## src/rtl/regfile_access_arbiter_pkg.sv

```systemverilog
//------------------------------------------------------------------------------
// Module  : regfile_access_arbiter_pkg
// Purpose : Shared widths, register-file command encodings and the arbiter
//           FSM state type for the register-file access arbiter slice.
// Contents: DATA_WIDTH, ADDR_WIDTH, CMD_WIDTH, RF_CMD_* encodings, arb_state_t
// Revision: 1.0 - initial release
//------------------------------------------------------------------------------
`default_nettype none

package regfile_access_arbiter_pkg;

    localparam int DATA_WIDTH = 8;
    localparam int ADDR_WIDTH = 5;
    localparam int CMD_WIDTH  = 3;

    // Register-file write command encodings.
    localparam logic [CMD_WIDTH-1:0] RF_CMD_NONE         = 3'b000;
    localparam logic [CMD_WIDTH-1:0] RF_CMD_STATUS       = 3'b001;
    localparam logic [CMD_WIDTH-1:0] RF_CMD_WRITE        = 3'b010;
    localparam logic [CMD_WIDTH-1:0] RF_CMD_WRITE_STATUS = 3'b011;
    localparam logic [CMD_WIDTH-1:0] RF_CMD_FSR          = 3'b100;

    // Arbiter FSM states.
    typedef enum logic [1:0] {
        ST_IDLE   = 2'd0,
        ST_WAIT   = 2'd1,
        ST_ACCESS = 2'd2,
        ST_RESP   = 2'd3
    } arb_state_t;

endpackage

`default_nettype wire

```

## src/rtl/regfile_access_arbiter_if.sv

```systemverilog
//------------------------------------------------------------------------------
// Module  : regfile_access_arbiter_if
// Purpose : Bundles the CPU execute-stage, debug-port and register-file
//           signals seen by the register-file access arbiter.
// Modports: slave  - the arbiter (consumes cpu_*/dbg_*/rf_rdata, drives the
//                    stall, debug response and rf_* command bus)
//           master - the surrounding CPU / debugger / register file
// Revision: 1.0 - initial release
//------------------------------------------------------------------------------
`default_nettype none

interface regfile_access_arbiter_if;
    import regfile_access_arbiter_pkg::*;

    // CPU execute stage
    logic [CMD_WIDTH-1:0]  cpu_cmd;
    logic [ADDR_WIDTH-1:0] cpu_addr;
    logic [DATA_WIDTH-1:0] cpu_wdata;
    logic [DATA_WIDTH-1:0] cpu_status;
    logic                  cpu_idle;
    logic                  cpu_stall;

    // Debug port
    logic                  dbg_req;
    logic                  dbg_we;
    logic [ADDR_WIDTH-1:0] dbg_addr;
    logic [DATA_WIDTH-1:0] dbg_wdata;
    logic                  dbg_ack;
    logic [DATA_WIDTH-1:0] dbg_rdata;

    // Register file
    logic [CMD_WIDTH-1:0]  rf_cmd;
    logic [ADDR_WIDTH-1:0] rf_addr;
    logic [DATA_WIDTH-1:0] rf_wdata;
    logic [DATA_WIDTH-1:0] rf_status;
    logic [DATA_WIDTH-1:0] rf_rdata;

    modport slave (
        input  cpu_cmd, cpu_addr, cpu_wdata, cpu_status, cpu_idle,
        output cpu_stall,
        input  dbg_req, dbg_we, dbg_addr, dbg_wdata,
        output dbg_ack, dbg_rdata,
        output rf_cmd, rf_addr, rf_wdata, rf_status,
        input  rf_rdata
    );

    modport master (
        output cpu_cmd, cpu_addr, cpu_wdata, cpu_status, cpu_idle,
        input  cpu_stall,
        output dbg_req, dbg_we, dbg_addr, dbg_wdata,
        input  dbg_ack, dbg_rdata,
        input  rf_cmd, rf_addr, rf_wdata, rf_status,
        output rf_rdata
    );

endinterface

`default_nettype wire

```

## src/rtl/regfile_access_arbiter_arb_starve_cnt.sv

```systemverilog
//------------------------------------------------------------------------------
// Module  : arb_starve_cnt
// Purpose : Starvation counter for a pending debug request. Cleared when a
//           request enters the wait state, incremented for every cycle the
//           request keeps waiting, flags the cycle it reaches LIMIT-1.
// Ports   : clk, rst (async, active-low)
//           i_clr  - clear to zero (priority over increment)
//           i_inc  - increment by one (saturates at all-ones)
//           o_term - counter equals LIMIT-1
// Revision: 1.0 - initial release
//------------------------------------------------------------------------------
`default_nettype none

module arb_starve_cnt #(
    parameter int CNT_W = 4,
    parameter int LIMIT = 15
) (
    input  logic clk,
    input  logic rst,
    input  logic i_clr,
    input  logic i_inc,
    output logic o_term
);

    localparam logic [CNT_W-1:0] c_TERM = CNT_W'(LIMIT - 1);

    logic [CNT_W-1:0] r_cnt;

    always_ff @(posedge clk or negedge rst) begin
        if (!rst) begin
            r_cnt <= '0;
        end else if (i_clr) begin
            r_cnt <= '0;
        end else if (i_inc && (r_cnt != '1)) begin
            r_cnt <= r_cnt + 1'b1;
        end
    end

    assign o_term = (r_cnt == c_TERM);

endmodule

`default_nettype wire

```

## src/rtl/regfile_access_arbiter.sv

```systemverilog
//------------------------------------------------------------------------------
// Module  : regfile_access_arbiter
// Purpose : Shares the single register-file access port between the CPU
//           execute stage and a debug port. The CPU owns the port; a debug
//           read/write is slotted into a cycle where the CPU is idle.
// Ports   : clk  - clock
//           rst  - reset, asynchronous, active-low
//           bus  - regfile_access_arbiter_if.slave (cpu_*, dbg_*, rf_*)
// Params  : STARVE_LIMIT - wait cycles before a CPU stall is forced
//           CNT_W        - starvation counter width
// Config  : DBG_STARVE_GUARD_EN - when defined, builds the starvation counter
//           and the registered cpu_stall; otherwise cpu_stall is tied low and
//           a debug request waits for a CPU idle cycle indefinitely.
// Revision: 1.0 - initial release
//------------------------------------------------------------------------------
`default_nettype none

module regfile_access_arbiter
    import regfile_access_arbiter_pkg::*;
#(
    parameter int STARVE_LIMIT = 15,
    parameter int CNT_W        = 4
) (
    input  logic                      clk,
    input  logic                      rst,
    regfile_access_arbiter_if.slave   bus
);

    if (CNT_W < $clog2(STARVE_LIMIT + 1)) begin : g_cnt_w_check
        $error("CNT_W is too narrow to hold STARVE_LIMIT");
    end

    arb_state_t            r_state;
    arb_state_t            w_stateNext;
    logic                  w_stallSet;
    logic [DATA_WIDTH-1:0] r_dbgRdata;

    //--------------------------------------------------------------------------
    // Optional starvation guard. w_stallSet is the cycle in which a stall is
    // forced: the debug access is granted at the same edge that raises
    // cpu_stall, so the stall covers exactly the ACCESS cycle.
    //--------------------------------------------------------------------------
`ifdef DBG_STARVE_GUARD_EN
    logic w_cntClr;
    logic w_cntInc;
    logic w_cntTerm;
    logic r_cpuStall;

    assign w_cntClr   = (r_state == ST_IDLE) && bus.dbg_req;
    assign w_cntInc   = (r_state == ST_WAIT) && !bus.cpu_idle && !w_cntTerm;
    assign w_stallSet = (r_state == ST_WAIT) && w_cntTerm && !bus.cpu_idle;

    arb_starve_cnt #(
        .CNT_W (CNT_W),
        .LIMIT (STARVE_LIMIT)
    ) u_starve_cnt (
        .clk    (clk),
        .rst    (rst),
        .i_clr  (w_cntClr),
        .i_inc  (w_cntInc),
        .o_term (w_cntTerm)
    );

    always_ff @(posedge clk or negedge rst) begin
        if (!rst) begin
            r_cpuStall <= 1'b0;
        end else begin
            r_cpuStall <= w_stallSet;
        end
    end

    assign bus.cpu_stall = r_cpuStall;
`else
    assign w_stallSet    = 1'b0;
    assign bus.cpu_stall = 1'b0;
`endif

    //--------------------------------------------------------------------------
    // FSM
    //--------------------------------------------------------------------------
    always_ff @(posedge clk or negedge rst) begin
        if (!rst) begin
            r_state <= ST_IDLE;
        end else begin
            r_state <= w_stateNext;
        end
    end

    always_comb begin
        w_stateNext = r_state;
        unique case (r_state)
            ST_IDLE: begin
                if (bus.dbg_req) begin
                    w_stateNext = ST_WAIT;
                end
            end
            ST_WAIT: begin
                if (bus.cpu_idle || w_stallSet) begin
                    w_stateNext = ST_ACCESS;
                end
            end
            // Once granted the access always completes, even if the
            // requester drops dbg_req early.
            ST_ACCESS: w_stateNext = ST_RESP;
            ST_RESP:   w_stateNext = ST_IDLE;
            default:   w_stateNext = ST_IDLE;
        endcase
    end

    //--------------------------------------------------------------------------
    // Register-file port mux: CPU passes straight through except in ACCESS.
    // Reset forces IDLE asynchronously, so an in-flight debug write is
    // dropped before it can commit.
    //--------------------------------------------------------------------------
    always_comb begin
        bus.rf_cmd    = bus.cpu_cmd;
        bus.rf_addr   = bus.cpu_addr;
        bus.rf_wdata  = bus.cpu_wdata;
        bus.rf_status = bus.cpu_status;
        if (r_state == ST_ACCESS) begin
            bus.rf_cmd   = bus.dbg_we ? RF_CMD_WRITE : RF_CMD_NONE;
            bus.rf_addr  = bus.dbg_addr;
            bus.rf_wdata = bus.dbg_wdata;
        end
    end

    //--------------------------------------------------------------------------
    // Debug response
    //--------------------------------------------------------------------------
    always_ff @(posedge clk or negedge rst) begin
        if (!rst) begin
            r_dbgRdata <= '0;
        end else if ((r_state == ST_ACCESS) && !bus.dbg_we) begin
            r_dbgRdata <= bus.rf_rdata;
        end
    end

    assign bus.dbg_rdata = r_dbgRdata;
    assign bus.dbg_ack   = (r_state == ST_RESP);

endmodule

`default_nettype wire

```

## src/flat_wrapper.sv

```systemverilog
// flat-port wrapper written by rule: the top's interface ports become plain ports
module regfile_access_arbiter_flat import regfile_access_arbiter_pkg::*;
#(
    parameter int STARVE_LIMIT = 15,
    parameter int CNT_W        = 4
)
  (clk, rst, bus_cpu_cmd, bus_cpu_addr, bus_cpu_wdata, bus_cpu_status, bus_cpu_idle, bus_cpu_stall, bus_dbg_req, bus_dbg_we, bus_dbg_addr, bus_dbg_wdata, bus_dbg_ack, bus_dbg_rdata, bus_rf_cmd, bus_rf_addr, bus_rf_wdata, bus_rf_status, bus_rf_rdata);
  regfile_access_arbiter_if bus_i ();
  input  logic clk;
  input  logic rst;
  input wire logic [$bits(bus_i.cpu_cmd)-1:0] bus_cpu_cmd;
  input wire logic [$bits(bus_i.cpu_addr)-1:0] bus_cpu_addr;
  input wire logic [$bits(bus_i.cpu_wdata)-1:0] bus_cpu_wdata;
  input wire logic [$bits(bus_i.cpu_status)-1:0] bus_cpu_status;
  input wire logic [$bits(bus_i.cpu_idle)-1:0] bus_cpu_idle;
  output wire logic [$bits(bus_i.cpu_stall)-1:0] bus_cpu_stall;
  input wire logic [$bits(bus_i.dbg_req)-1:0] bus_dbg_req;
  input wire logic [$bits(bus_i.dbg_we)-1:0] bus_dbg_we;
  input wire logic [$bits(bus_i.dbg_addr)-1:0] bus_dbg_addr;
  input wire logic [$bits(bus_i.dbg_wdata)-1:0] bus_dbg_wdata;
  output wire logic [$bits(bus_i.dbg_ack)-1:0] bus_dbg_ack;
  output wire logic [$bits(bus_i.dbg_rdata)-1:0] bus_dbg_rdata;
  output wire logic [$bits(bus_i.rf_cmd)-1:0] bus_rf_cmd;
  output wire logic [$bits(bus_i.rf_addr)-1:0] bus_rf_addr;
  output wire logic [$bits(bus_i.rf_wdata)-1:0] bus_rf_wdata;
  output wire logic [$bits(bus_i.rf_status)-1:0] bus_rf_status;
  input wire logic [$bits(bus_i.rf_rdata)-1:0] bus_rf_rdata;
  assign bus_i.cpu_cmd = bus_cpu_cmd;
  assign bus_i.cpu_addr = bus_cpu_addr;
  assign bus_i.cpu_wdata = bus_cpu_wdata;
  assign bus_i.cpu_status = bus_cpu_status;
  assign bus_i.cpu_idle = bus_cpu_idle;
  assign bus_cpu_stall = bus_i.cpu_stall;
  assign bus_i.dbg_req = bus_dbg_req;
  assign bus_i.dbg_we = bus_dbg_we;
  assign bus_i.dbg_addr = bus_dbg_addr;
  assign bus_i.dbg_wdata = bus_dbg_wdata;
  assign bus_dbg_ack = bus_i.dbg_ack;
  assign bus_dbg_rdata = bus_i.dbg_rdata;
  assign bus_rf_cmd = bus_i.rf_cmd;
  assign bus_rf_addr = bus_i.rf_addr;
  assign bus_rf_wdata = bus_i.rf_wdata;
  assign bus_rf_status = bus_i.rf_status;
  assign bus_i.rf_rdata = bus_rf_rdata;
  regfile_access_arbiter #(.STARVE_LIMIT(STARVE_LIMIT), .CNT_W(CNT_W)) u_core (.clk(clk), .rst(rst), .bus(bus_i));
endmodule
```

## config.mk

```make
export PLATFORM = ihp-sg13g2
export DESIGN_NAME = regfile_access_arbiter_flat
export DESIGN_NICKNAME = d
export VERILOG_FILES = /design/src/rtl/regfile_access_arbiter_pkg.sv /design/src/rtl/regfile_access_arbiter_if.sv /design/src/rtl/regfile_access_arbiter_arb_starve_cnt.sv /design/src/rtl/regfile_access_arbiter.sv /design/src/flat_wrapper.sv
export SDC_FILE = /design/constraint.sdc
export NUM_CORES = 1
export LEC_CHECK = 0
export BUFFER_PORTS_ARGS = -buffer_cell sg13g2_buf_4
export CAP_MARGIN = 15
export CORE_AREA = 20 20 83 86
export DETAILED_ROUTE_END_ITERATION = 16
export DIE_AREA = 0 0 103 106
export MAX_ROUTING_LAYER = Metal4
export PLACE_DENSITY_LB_ADDON = 0.25
export SLEW_MARGIN = 20
export SYNTH_ARGS = -nofsm -noshare
export SYNTH_HDL_FRONTEND = slang
export SYNTH_HIERARCHICAL = 1
export SYNTH_SLANG_ARGS = --single-unit
export TNS_END_PERCENT = 20
```

## constraint.sdc

```tcl
create_clock -name clk -period 1.2 [get_ports clk]
set_clock_uncertainty 0.15 [all_clocks]
set_input_delay 0.24 -clock clk [delete_from_list [all_inputs] [get_ports clk]]
set_output_delay 0.24 -clock clk [all_outputs]
set_load 0.05 [all_outputs]
```

Word-level counts from Yosys, hierarchy flattened
Index checks and enable logic that the tools add are counted.
{"block": "word_totals", "regBits": 10, "inputBits": 50, "out_inout_bits": 34, "elab_cells": 18}
{"block": "classes", "eq_ne": 5, "n_mux": 7, "reduce_logical": 4}
{"op": "2-to-1 mux 8 bit", "n": 1}
{"op": "one-hot mux 2 bit (4 select lines)", "n": 1}
{"op": "2-to-1 mux 2 bit", "n": 3}
{"op": "2-to-1 mux 5 bit", "n": 1}
{"op": "== test 2 bit, second input constant", "n": 2}
{"op": "inequality test 2 bit, second input constant", "n": 2}
{"op": "2-to-1 mux 3 bit", "n": 1}
{"op": "== test 2 x 1 -> 1 bit, second input constant", "n": 1}
{"op": "zero test 2 bit", "n": 1}
{"op": "AND reduction 2 bit", "n": 1}
{"op": "logical AND 1 bit", "n": 1}
{"op": "zero test 1 bit", "n": 1}

Logic depth before layout (Yosys ltp)
Gate-level depths: netlist of the first run.
{"block": "logic_depth", "depth_word": 3, "depth_mapped": 4}

Worst setup path before layout of the first run
No wires, ideal clock.
{"block": "synth_timing", "kind": "flip-flop to output port", "start": "reg u_core.r_state[0]", "end": "out bus_rf_addr[0]", "arrival_ns": 0.801, "t_required_ns": 0.810, "setup_slack_ns": 0.009, "stages_incl_launch_ff": 5, "n_path_buf": 2, "cell_sequence": "dfrbpq_1 nand2b_2 buf_8 buf_2 mux2_1"}
{"block": "synth_via", "elab_chain_cells": 2}
{"element": "from (decl)", "line": "regfile_access_arbiter.sv:33", "source": "arb_state_t r_state;"}
{"element": "from (signal assigned)", "line": "regfile_access_arbiter.sv:85", "source": "r_state <= w_stateNext;"}
{"element": "== test 2 bit", "line": "regfile_access_arbiter.sv:120", "source": "if (r_state == ST_ACCESS) begin"}
{"element": "2-to-1 mux 5 bit", "line": "regfile_access_arbiter.sv:120"}
{"element": "to (decl)", "line": "flat_wrapper.sv:24", "source": "output wire logic [$bits(bus_i.rf_addr)-1:0] bus_rf_addr;"}
No other way between the ends.

Worst setup path after layout of the first run
{"block": "layout_timing", "start": "reg u_core.r_state[0]", "end": "out bus_rf_wdata[1]"}
{"block": "layout_via", "elab_chain_cells": 2}
{"element": "== test 2 bit", "line": "regfile_access_arbiter.sv:120"}
{"element": "2-to-1 mux 8 bit", "line": "regfile_access_arbiter.sv:120"}
{"element": "to (decl)", "line": "flat_wrapper.sv:25", "source": "output wire logic [$bits(bus_i.rf_wdata)-1:0] bus_rf_wdata;"}
No other way between the ends.

==> metrics.txt, run 1 <==
die area=10900 um2; Worst Setup End Kind=primary output; Finished Cell Area=2220 um2; Ports=84; hold_buf cts=0; Hold Slack=113 ps; yosys synthesis warning count=4; initial antenna violation count=0; TritonCTS buffer count=3; Finish-stage setup viols=16; final hold violation count=0; leakage power=127 nW; CTS tree=done; depth of the CTS H-tree=1; P per Cell Area=1000 nW/um2; period utilisation layout=102%; overall power=2.23 mW; Bufs on Longest Clock Path=2; Crit-path slowest cell=dfrbpq_1; Max Cap Viol=0; minimum clock period=1230 ps; max-fanout violation count=0; Worst-path clk slew=50 ps; vias per cell=4.85; Slew headroom=90.3%; vias in the first global route=665; Die X=103 um; height of the die=106 um; Root Driver=buf_2; RSZ-0062 raised after global routing=true; # clock sinks=10; worst-path fanout max=8; Metal4 wire len=10 um; core area=3770 um2; critical path, cell by cell=nand2b_2 > buf_8 > mux2_1 > buf_8; Vias=577; worst setup margin=-28.5 ps; wl on Metal2=2.33 mm; Area Overhead vs Synth=103%; Mean Syn Cell Area=20.3 um2; CP max stage delay=180 ps; number of well taps=0; Initial Util=29.0%; most common library cell in the layout ignoring fill and taps=buf_4; total wire length=3.85 mm; critical path type=flop to primary output; Final Util=58.8%; cell row count=16; DR top layer=Metal4; Synth Register Bits=10; # port buffers=66; library cells used by synthesis=14; Routed wire per std cell=32.4 um; Syn Inst Count=54; worst slew pin tran=243 ps; gpl congestion=0.708; most frequent cells in the layout=buf_4 (51), mux2_1 (22), buf_8 (18), dfrbpq_1 (9), buf_2 (4); VDD IR max=8250 uV; global route overflow=0; CP Launch Type=flop; HP Class=input port to flop; Metal3 WL=1.51 mm; syn nets=104; antenna fix cells=0; violated checks=setup timing; layout cell share with drive strength beyond 1=63.9%; register-to-register setup slack=50 ps; outcome=finished, violations left; Iter 0 DRT Violations=9; critical path arrival=840 ps; WP data required=810 ps; Worst-Skew Late Latency=150 ps; largest net degree at the start of global routing=9; Seq/Total Area, Yosys=44.8%; drt pass-1 iters=3; Final Max Slew Viols=0; Fillers=187; final-stage net count=171; Post-route DRC=0; antenna viol nets, final=0; DP Area=1990 um2; Post-DP HPWL=3.35 mm; first-pass GRT wire length=5.51 mm; cell area after technology mapping=1090 um2; Max Clk Rate=814 MHz; GRT Util Overall=6.96%; Most common cell on crit path=buf_8
[power by group]
group          internal [mW]  switching (mW)
Combinational          0.699           0.681
Sequential             0.677          0.0600
Clock                 0.0497          0.0655
[layout make-up]
| cell class | instances | area [um2] | share of cell area [%] |
|---|---|---|---|
| timing repair buffer | 73 | 1200 | 53.8 |
| multi-input combinational | 32 | 499 | 22.5 |
| sequential | 10 | 492 | 22.1 |
| clock buffer | 3 | 27.2 | 1.23 |
| tie | 1 | 7.26 | 0.327 |
[cell usage after synthesis]
library cell,count,area [um2]
and2_1,3,27.2
tielo,1,7.26
nand3b_1,1,12.7
buf_1,9,65.3
o21ai_1,1,9.07
dfrbpq_1,10,490
nor2b_1,1,9.07
buf_8,1,23.6
buf_2,1,9.07
nor2_2,1,10.9
mux2_1,22,399
nand2_1,1,7.26
nand2b_2,1,14.5
nor3_1,1,9.07
[flip-flops by register name, indices dropped and copies added (netlist names)]
signal,count
u_core/r_state,2
u_core/bus.dbg_rdata,8
[routing by layer]
layer / vias up / GRT usage (%)
Metal5: - / -
Metal4: 0 / 0.276
Metal3: 6 / 6.78
Metal2: 254 / 13.9
Metal1: 317 / -
[critical path, delay by kind of cell, from the launching register on]
kind	cells	cell delay, ps
AND/OR/NAND/NOR	1	130
multiplexers	1	160
flip-flops	1	180
buffers and inverters	2	210
[path summary, 6_finish.rpt]
check,endpoint,cells past startpoint,from
max in group asynchronous,u_core/bus.dbg_rdata[1],2,rst
hold reg to reg,u_core/bus.dbg_rdata[7],1,u_core/bus.dbg_rdata[7]
setup / recovery,bus_rf_wdata[1],4,u_core/r_state[0]
hold / removal,u_core/r_state[1],3,bus_cpu_idle
setup reg to reg,u_core/bus.dbg_rdata[0],5,u_core/r_state[0]
min in group asynchronous,u_core/bus.dbg_rdata[6],1,rst
[cells by family (layout without fill, tap and decap cells)]
kind of cell / Yosys count / after routing / share of synthesized area (%)
other: 1 / 1 / 0.663
AO/OA/AOI/OAI: 1 / 1 / 0.829
AND/OR/NAND/NOR: 9 / 9 / 8.29
flip-flops: 10 / 10 / 44.8
buffers and inverters: 11 / 76 / 8.96
multiplexers: 22 / 22 / 36.5
[stage by stage]
stage                     setup TNS, ps  setup slack [ps]  instances
after detailed placement              0              69.6        114
final                              -322             -28.5        119
after floorplan                       0              8.68         54
after CTS                          -573             -42.2        119
after global routing              -1550              -103        119
after global placement                0               103        114
[repair_timing]
| action | in CTS | in global routing |
|---|---|---|
| gates resized for setup | 22 | 1 |
| hold endpoints to repair | 0 | 0 |
| setup endpoints to repair | 16 | 24 |
| setup buffers | 2 | 0 |
| pin swaps | 1 | 0 |
Note: power is estimated with default switching activity, not from simulation.
==> run 2, diff against run 1 <==
ABC_AREA = 1   (was not set)
==> run 2 against run 1 <==
The run still ends with setup timing unresolved. Clock power grew 12%. Setup slack lost 9.5 ps. Global-route usage grew 0.87 points. Cell area shrank 0.16%. Sequential power shrank 3.1%. Via count grew 41%. Critical path depth grew 1. Sequential cell count is the same. Cell count grew 44%.
==> metrics.txt, run 2 <==
Post-DP HPWL=3.72 mm (+11%); Worst-path clk slew=60 ps (about the same); clock share of power=6.1% (+0.9 points); vias in the first global route=880 (+32%); Metal3 GRT Util=9.51% (+2.7 points); Area Overhead vs Synth=78.1%; worst hold path startpoint=bus_rf_rdata[1]; Post-route DRC=0 (unchanged); Synth Register Bits=10 (unchanged); worst r2r src=u_core/r_state[1]; GRT Metal4 Usage=0.0460% (-0.23 points); Die X=103 um (unchanged); P_int=1.20 mW (-16%); largest net degree at the start of global routing=9 (unchanged); depth of the CTS H-tree=1 (unchanged); global route overflow=0 (unchanged); Reg power frac=33.7% (+0.7 points); Routed wire per std cell=24.7 um (-24%); drt pass-1 iters=4 (+1); cell area after technology mapping=1240 um2 (+14%); HP Class=input port to flop; Hold Slack=94.9 ps (-18.4 ps); dpl cells=165 (+45%); antenna viol nets, final=0 (unchanged); Vias=816 (+41%); critical path type=flop to primary output; # clock sinks=10 (unchanged); most frequent cells in the layout=buf_4 (68), nand2_1 (32), inv_1 (16), o21ai_1 (15), nand3_1 (9); final hold violation count=0 (unchanged); TritonCTS buffer count=3 (unchanged); P per Cell Area=956 nW/um2 (-4.8%); max-fanout violation count=0 (unchanged); Initial Util=33.0% (+4.0 points); most common cell in the netlist=nand2_1; Seq/Total Area, Yosys=39.4% (-5.4 points); CTS tree=done; largest cells by area after synthesis=dfrbpq_1 (39%), nand2_1 (19%), o21ai_1 (11%), inv_1 (7.0%), nand3_1 (6.6%); Worst Setup End Kind=primary output; cell row count=16 (unchanged); antenna fix cells=0 (unchanged); core area=3770 um2 (unchanged); Mean Syn Cell Area=12.0 um2 (-41%); GRT Util Overall=7.82% (+0.87 points); overall power=2.12 mW (-5.0%); VDD IR max=5740 uV (-30%); Final Util=58.8% (-0.096 points); Synth top area share=39.4% (-5.4 points); hold_buf cts=0 (unchanged); Cell Count, Final, Fillers Out=171 (+44%); die area=10900 um2 (unchanged); Comb pwr share=60.3% (-1.5 points); worst-path fanout max=5 (-3); critical path arrival=850 ps (about the same); CP Launch Type=flop; max FFs per register=8 (unchanged); WP data required=810 ps (about the same); ys flop type=dfrbpq_1; Setup crit start=u_core/r_state[0]; Worst-Skew Late Latency=160 ps (about the same); first-pass GRT wire length=6.38 mm (+16%); final-stage net count=222 (+30%); total wire length=4.22 mm (+9.7%); Final Max Slew Viols=0 (unchanged); most frequent cells after synthesis=nand2_1 (32), inv_1 (16), o21ai_1 (15); leakage power=115 nW (-9.7%); yosys synthesis warning count=4 (unchanged); vias per cell=4.77 (-1.6%); syn nets=154 (+48%); library cells used by synthesis=14 (unchanged); Root Driver=buf_2; initial antenna violation count=0 (unchanged); Ports=84 (unchanged); GR peak layer=Metal2; minimum clock period=1240 ps (+9.55 ps); switching power total=916 uW (+14%); Sw Share=43.2% (+7.1 points); Syn Inst Count=104 (+93%); Bufs on Longest Clock Path=2 (unchanged); Slew headroom=93.6% (+3.3 points); layout cell share with drive strength beyond 1=46.8% (-17 points); number of well taps=0 (unchanged); Finish-stage setup viols=14 (-2); RSZ-0062 raised after global routing=true; outcome=finished, violations left; cell taking the most area after synthesis=dfrbpq_1; violated checks=setup timing; worst setup margin=-38.1 ps (-9.55 ps); # port buffers=66 (unchanged); gpl congestion=0.753 (+6.2%); Max Cap Viol=0 (unchanged); routing usage on Metal2=13.2% (-0.64 points); most common library cell in the layout ignoring fill and taps=buf_4; Iter 0 DRT Violations=26 (+17); worst slew pin tran=161 ps (-82.2 ps); Max Clk Rate=808 MHz (-0.77%); period utilisation layout=103% (+0.80 points); height of the die=106 um (unchanged)
-- run 2: through the flow --
stage	TNS (ps)	setup slack (ps)	area (um2)
after detailed placement	0	56.0	2140
after global routing	-1280	-104	2220
final	-326	-38.1	2220
after global placement	0	99.7	2140
after CTS	-358	-47.5	2200
after floorplan	-274	-36.6	1270
-- run 2: layer usage --
layer / wire, um / up-vias / share of wire [%]
Metal2: 1990 / 354 / 47
Metal5: 0 / - / 0
Metal4: 72 / 0 / 1.7
Metal3: 2170 / 13 / 51
Metal1: - / 449 / -
-- run 2: final timing paths --
check                                     endpoint  slack (ps)  depth (start not counted)
max                                 bus_rf_addr[1]         -40                          5
min                        u_core/bus.dbg_rdata[1]          90                          3
max reg2reg                u_core/bus.dbg_rdata[4]         150                          6
min reg2reg                u_core/bus.dbg_rdata[3]         150                          2
max in group asynchronous  u_core/bus.dbg_rdata[0]         600                          2
min in group asynchronous  u_core/bus.dbg_rdata[6]         100                          1
-- run 2: worst max-delay path, stage by stage, from the launching register on --
cell      delay, ps
dfrbpq_2        210
inv_4            30
nand2_2          80
buf_2           120
o21ai_1         100
buf_4           150
-- run 2: area by class of cell --
| cell class | count | area, um2 |
|---|---|---|
| Clock buffer | 4 | 34.5 |
| Fill cell | 224 | 1560 |
| Inverter | 18 | 109 |
| Multi-Input combinational cell | 62 | 508 |
| Sequential cell | 10 | 494 |
| Tie cell | 1 | 7.26 |
| Timing Repair Buffer | 76 | 1070 |
-- run 2: timing repair --
| item | 4_1_cts | 5_1_grt |
|---|---|---|
| endpoints found under the setup margin | 14 | 16 |
| setup buffers | 2 | 0 |
| resized for setup | 6 | 2 |
-- run 2: cells by family after synthesis --
| logic type | count (synthesis) | share of synthesized area [%] |
|---|---|---|
| simple gates | 47 | 29.9 |
| buf+inv | 31 | 19.2 |
| compound gates | 15 | 10.9 |
| flops | 10 | 39.4 |
| other cells | 1 | 0.583 |
-- run 2: power groups by stage --
stage,combinational (mW),sequential [mW],clock [mW]
2_1_floorplan,0.632,0.913,0
3_3_place_gp,1.20,0.734,0
3_5_place_dp,1.22,0.742,0
4_1_cts,1.27,0.717,0.132
5_1_grt,1.36,0.729,0.144
6_report,1.28,0.714,0.129
==> run 3, diff against run 2 <==
ABC_AREA = not set   (was 1)
BUFFER_PORTS_ARGS = -buffer_cell sg13g2_buf_2   (was -buffer_cell sg13g2_buf_4)
RECOVER_POWER = 50   (was not set)
==> run 3 against run 2 <==
Combinational power about the same. Via count shrank 32%. Register-to-register slack got worse by 70 ps. Sequential share of layout area increased by 3.0 points. Sequential power up 2%. Core utilization shrank 7.1 points. The flow still finishes with violations (setup timing). Setup slack barely moved. Cell count decreased by 29%. Non-clock buffer count decreased by 1. Sequential cell count unchanged. Critical path depth decreased by 1.
==> metrics.txt, run 3 (synthesis gave the netlist of run 1 again) <==
outcome=finished, violations left; violated checks=setup timing; number of well taps=0 (unchanged); largest net degree at the start of global routing=9 (unchanged); Iter 0 DRT Violations=15 (-42%); Ports=84 (unchanged); # clock sinks=10 (unchanged); Post-DP HPWL=3.08 mm (-17%); Fillers=220 (-1.8%); Max Clk Rate=808 MHz (about the same); antenna viol nets, final=0 (unchanged); dpl cells=113 (-32%); WP data required=810 ps (about the same); Worst-path clk slew=50 ps (about the same); CP Launch Type=flop; worst-path fanout max=8 (+3); most frequent cells in the layout=buf_2 (52), mux2_1 (22), buf_8 (17), dfrbpq_1 (9), buf_1 (7); DP Area=1630 um2 (-24%); vias in the first global route=633 (-28%); wl on Metal2=2.21 mm (+11%); height of the die=106 um (unchanged); gpl congestion=0.711 (-5.6%); layout cell share with drive strength beyond 1=61.2% (+14 points); area of the multi-input gates=499 um2 (-1.8%); cell row count=16 (unchanged); Max Cap Viol=0 (unchanged); Metal3 WL=1.47 mm (-32%); Bufs on Longest Clock Path=2 (unchanged); most common library cell in the layout ignoring fill and taps=buf_2; global route overflow=0 (unchanged); Slew headroom=93.9% (+0.29 points); minimum clock period=1240 ps (+0.0179 ps); Finished Cell Area=1950 um2 (-12%); initial antenna violation count=0 (unchanged); Initial Util=29.0% (-4.0 points); Routed wire per std cell=30.4 um (+23%); P per Cell Area=1080 nW/um2 (+13%); worst slew pin tran=154 ps (-7.15 ps); vias per cell=4.60 (-3.5%); core area=3770 um2 (unchanged); VDD IR max=4090 uV (-29%); Die X=103 um (unchanged); period utilisation layout=103% (about the same); Metal4 wire len=10 um (-86%); max FFs per register=8 (unchanged); Hold Slack=121 ps (+26.5 ps); Worst Setup End Kind=primary output; TritonCTS buffer count=3 (unchanged); critical path arrival=850 ps (about the same); pre-CTS WS=61.2 ps (+5.21 ps); final-stage net count=173 (-22%); # port buffers=66 (unchanged); HP Class=input port to flop; RSZ-0062 raised after global routing=true; GRT Util Overall=6.56% (-1.3 points); setup TNS=-334 ps (-7.57 ps); register area=492 um2 (-0.37%); leakage power=133 nW (+16%); antenna fix cells=0 (unchanged); critical path type=flop to primary output; worst setup margin=-38.1 ps (-0.0179 ps); Post-route DRC=0 (unchanged); first-pass GRT wire length=5.17 mm (-19%); depth of the CTS H-tree=1 (unchanged); overall power=2.12 mW (-0.22%); total wire length=3.68 mm (-13%); drt pass-1 iters=2 (-2); Final Max Slew Viols=0 (unchanged); Cell Count, Final, Fillers Out=121 (-29%); Finish-stage setup viols=14 (unchanged); Worst-Skew Late Latency=150 ps (about the same); Root Driver=buf_2; CTS tree=done; die area=10900 um2 (unchanged); register-to-register setup slack=80 ps (-70 ps); max-fanout violation count=0 (unchanged); Final Util=51.7% (-7.1 points); Area Overhead vs Synth=78.3% (about the same); Vias=557 (-32%); final hold violation count=0 (unchanged)
run 3: changes by cell type in the layout (fill, tap and decap cells not counted), moves of 16 or more:
cell     previous run  this run
buf_4              68         2
buf_8               1        17
nand2_1            32         1
mux2_1              0        22
buf_2               5        52
inv_1              16         0
run 3: report_power, final:
part           internal (mW)  switching [mW]
clock network         0.0496          0.0615
logic                  0.599           0.675
registers              0.677          0.0540
run 3: worst paths after layout:
kind,startpoint,end,cells after the start
setup / recovery,u_core/r_state[0],bus_rf_wdata[5],4
hold / removal,bus_rf_rdata[6],u_core/bus.dbg_rdata[6],2
min in group asynchronous,rst,u_core/bus.dbg_rdata[0],1
hold reg to reg,u_core/bus.dbg_rdata[7],u_core/bus.dbg_rdata[7],1
setup reg to reg,u_core/r_state[0],u_core/bus.dbg_rdata[3],7
max in group asynchronous,rst,u_core/r_state[0],2
run 3: what timing repair did:
item / in CTS / in global routing
pin swaps: 0 / 1
setup endpoints to repair: 16 / 24
hold buffers: 0 / 0
setup buffers: 4 / 2
resized for setup: 33 / 2
run 3: area by class of cell:
class | instances | area share [%]
Sequential cell | 10 | 25.2
Multi-Input combinational cell | 32 | 25.6
Timing Repair Buffer | 75 | 47.4
Tie cell | 1 | 0.372
Clock buffer | 3 | 1.40
run 3: routing by layer:
layer	up-vias	GRT usage, %	part of all wire (%)
Metal5	-	-	0
Metal3	6	6.62	40
Metal1	321	-	-
Metal2	230	12.8	60
Metal4	0	0.276	0.27
run 3: worst max-delay path, stage by stage (launching register included):
cell      delay [ps]
dfrbpq_1         180
nand2b_2         140
buf_8            110
mux2_1           160
buf_8            100
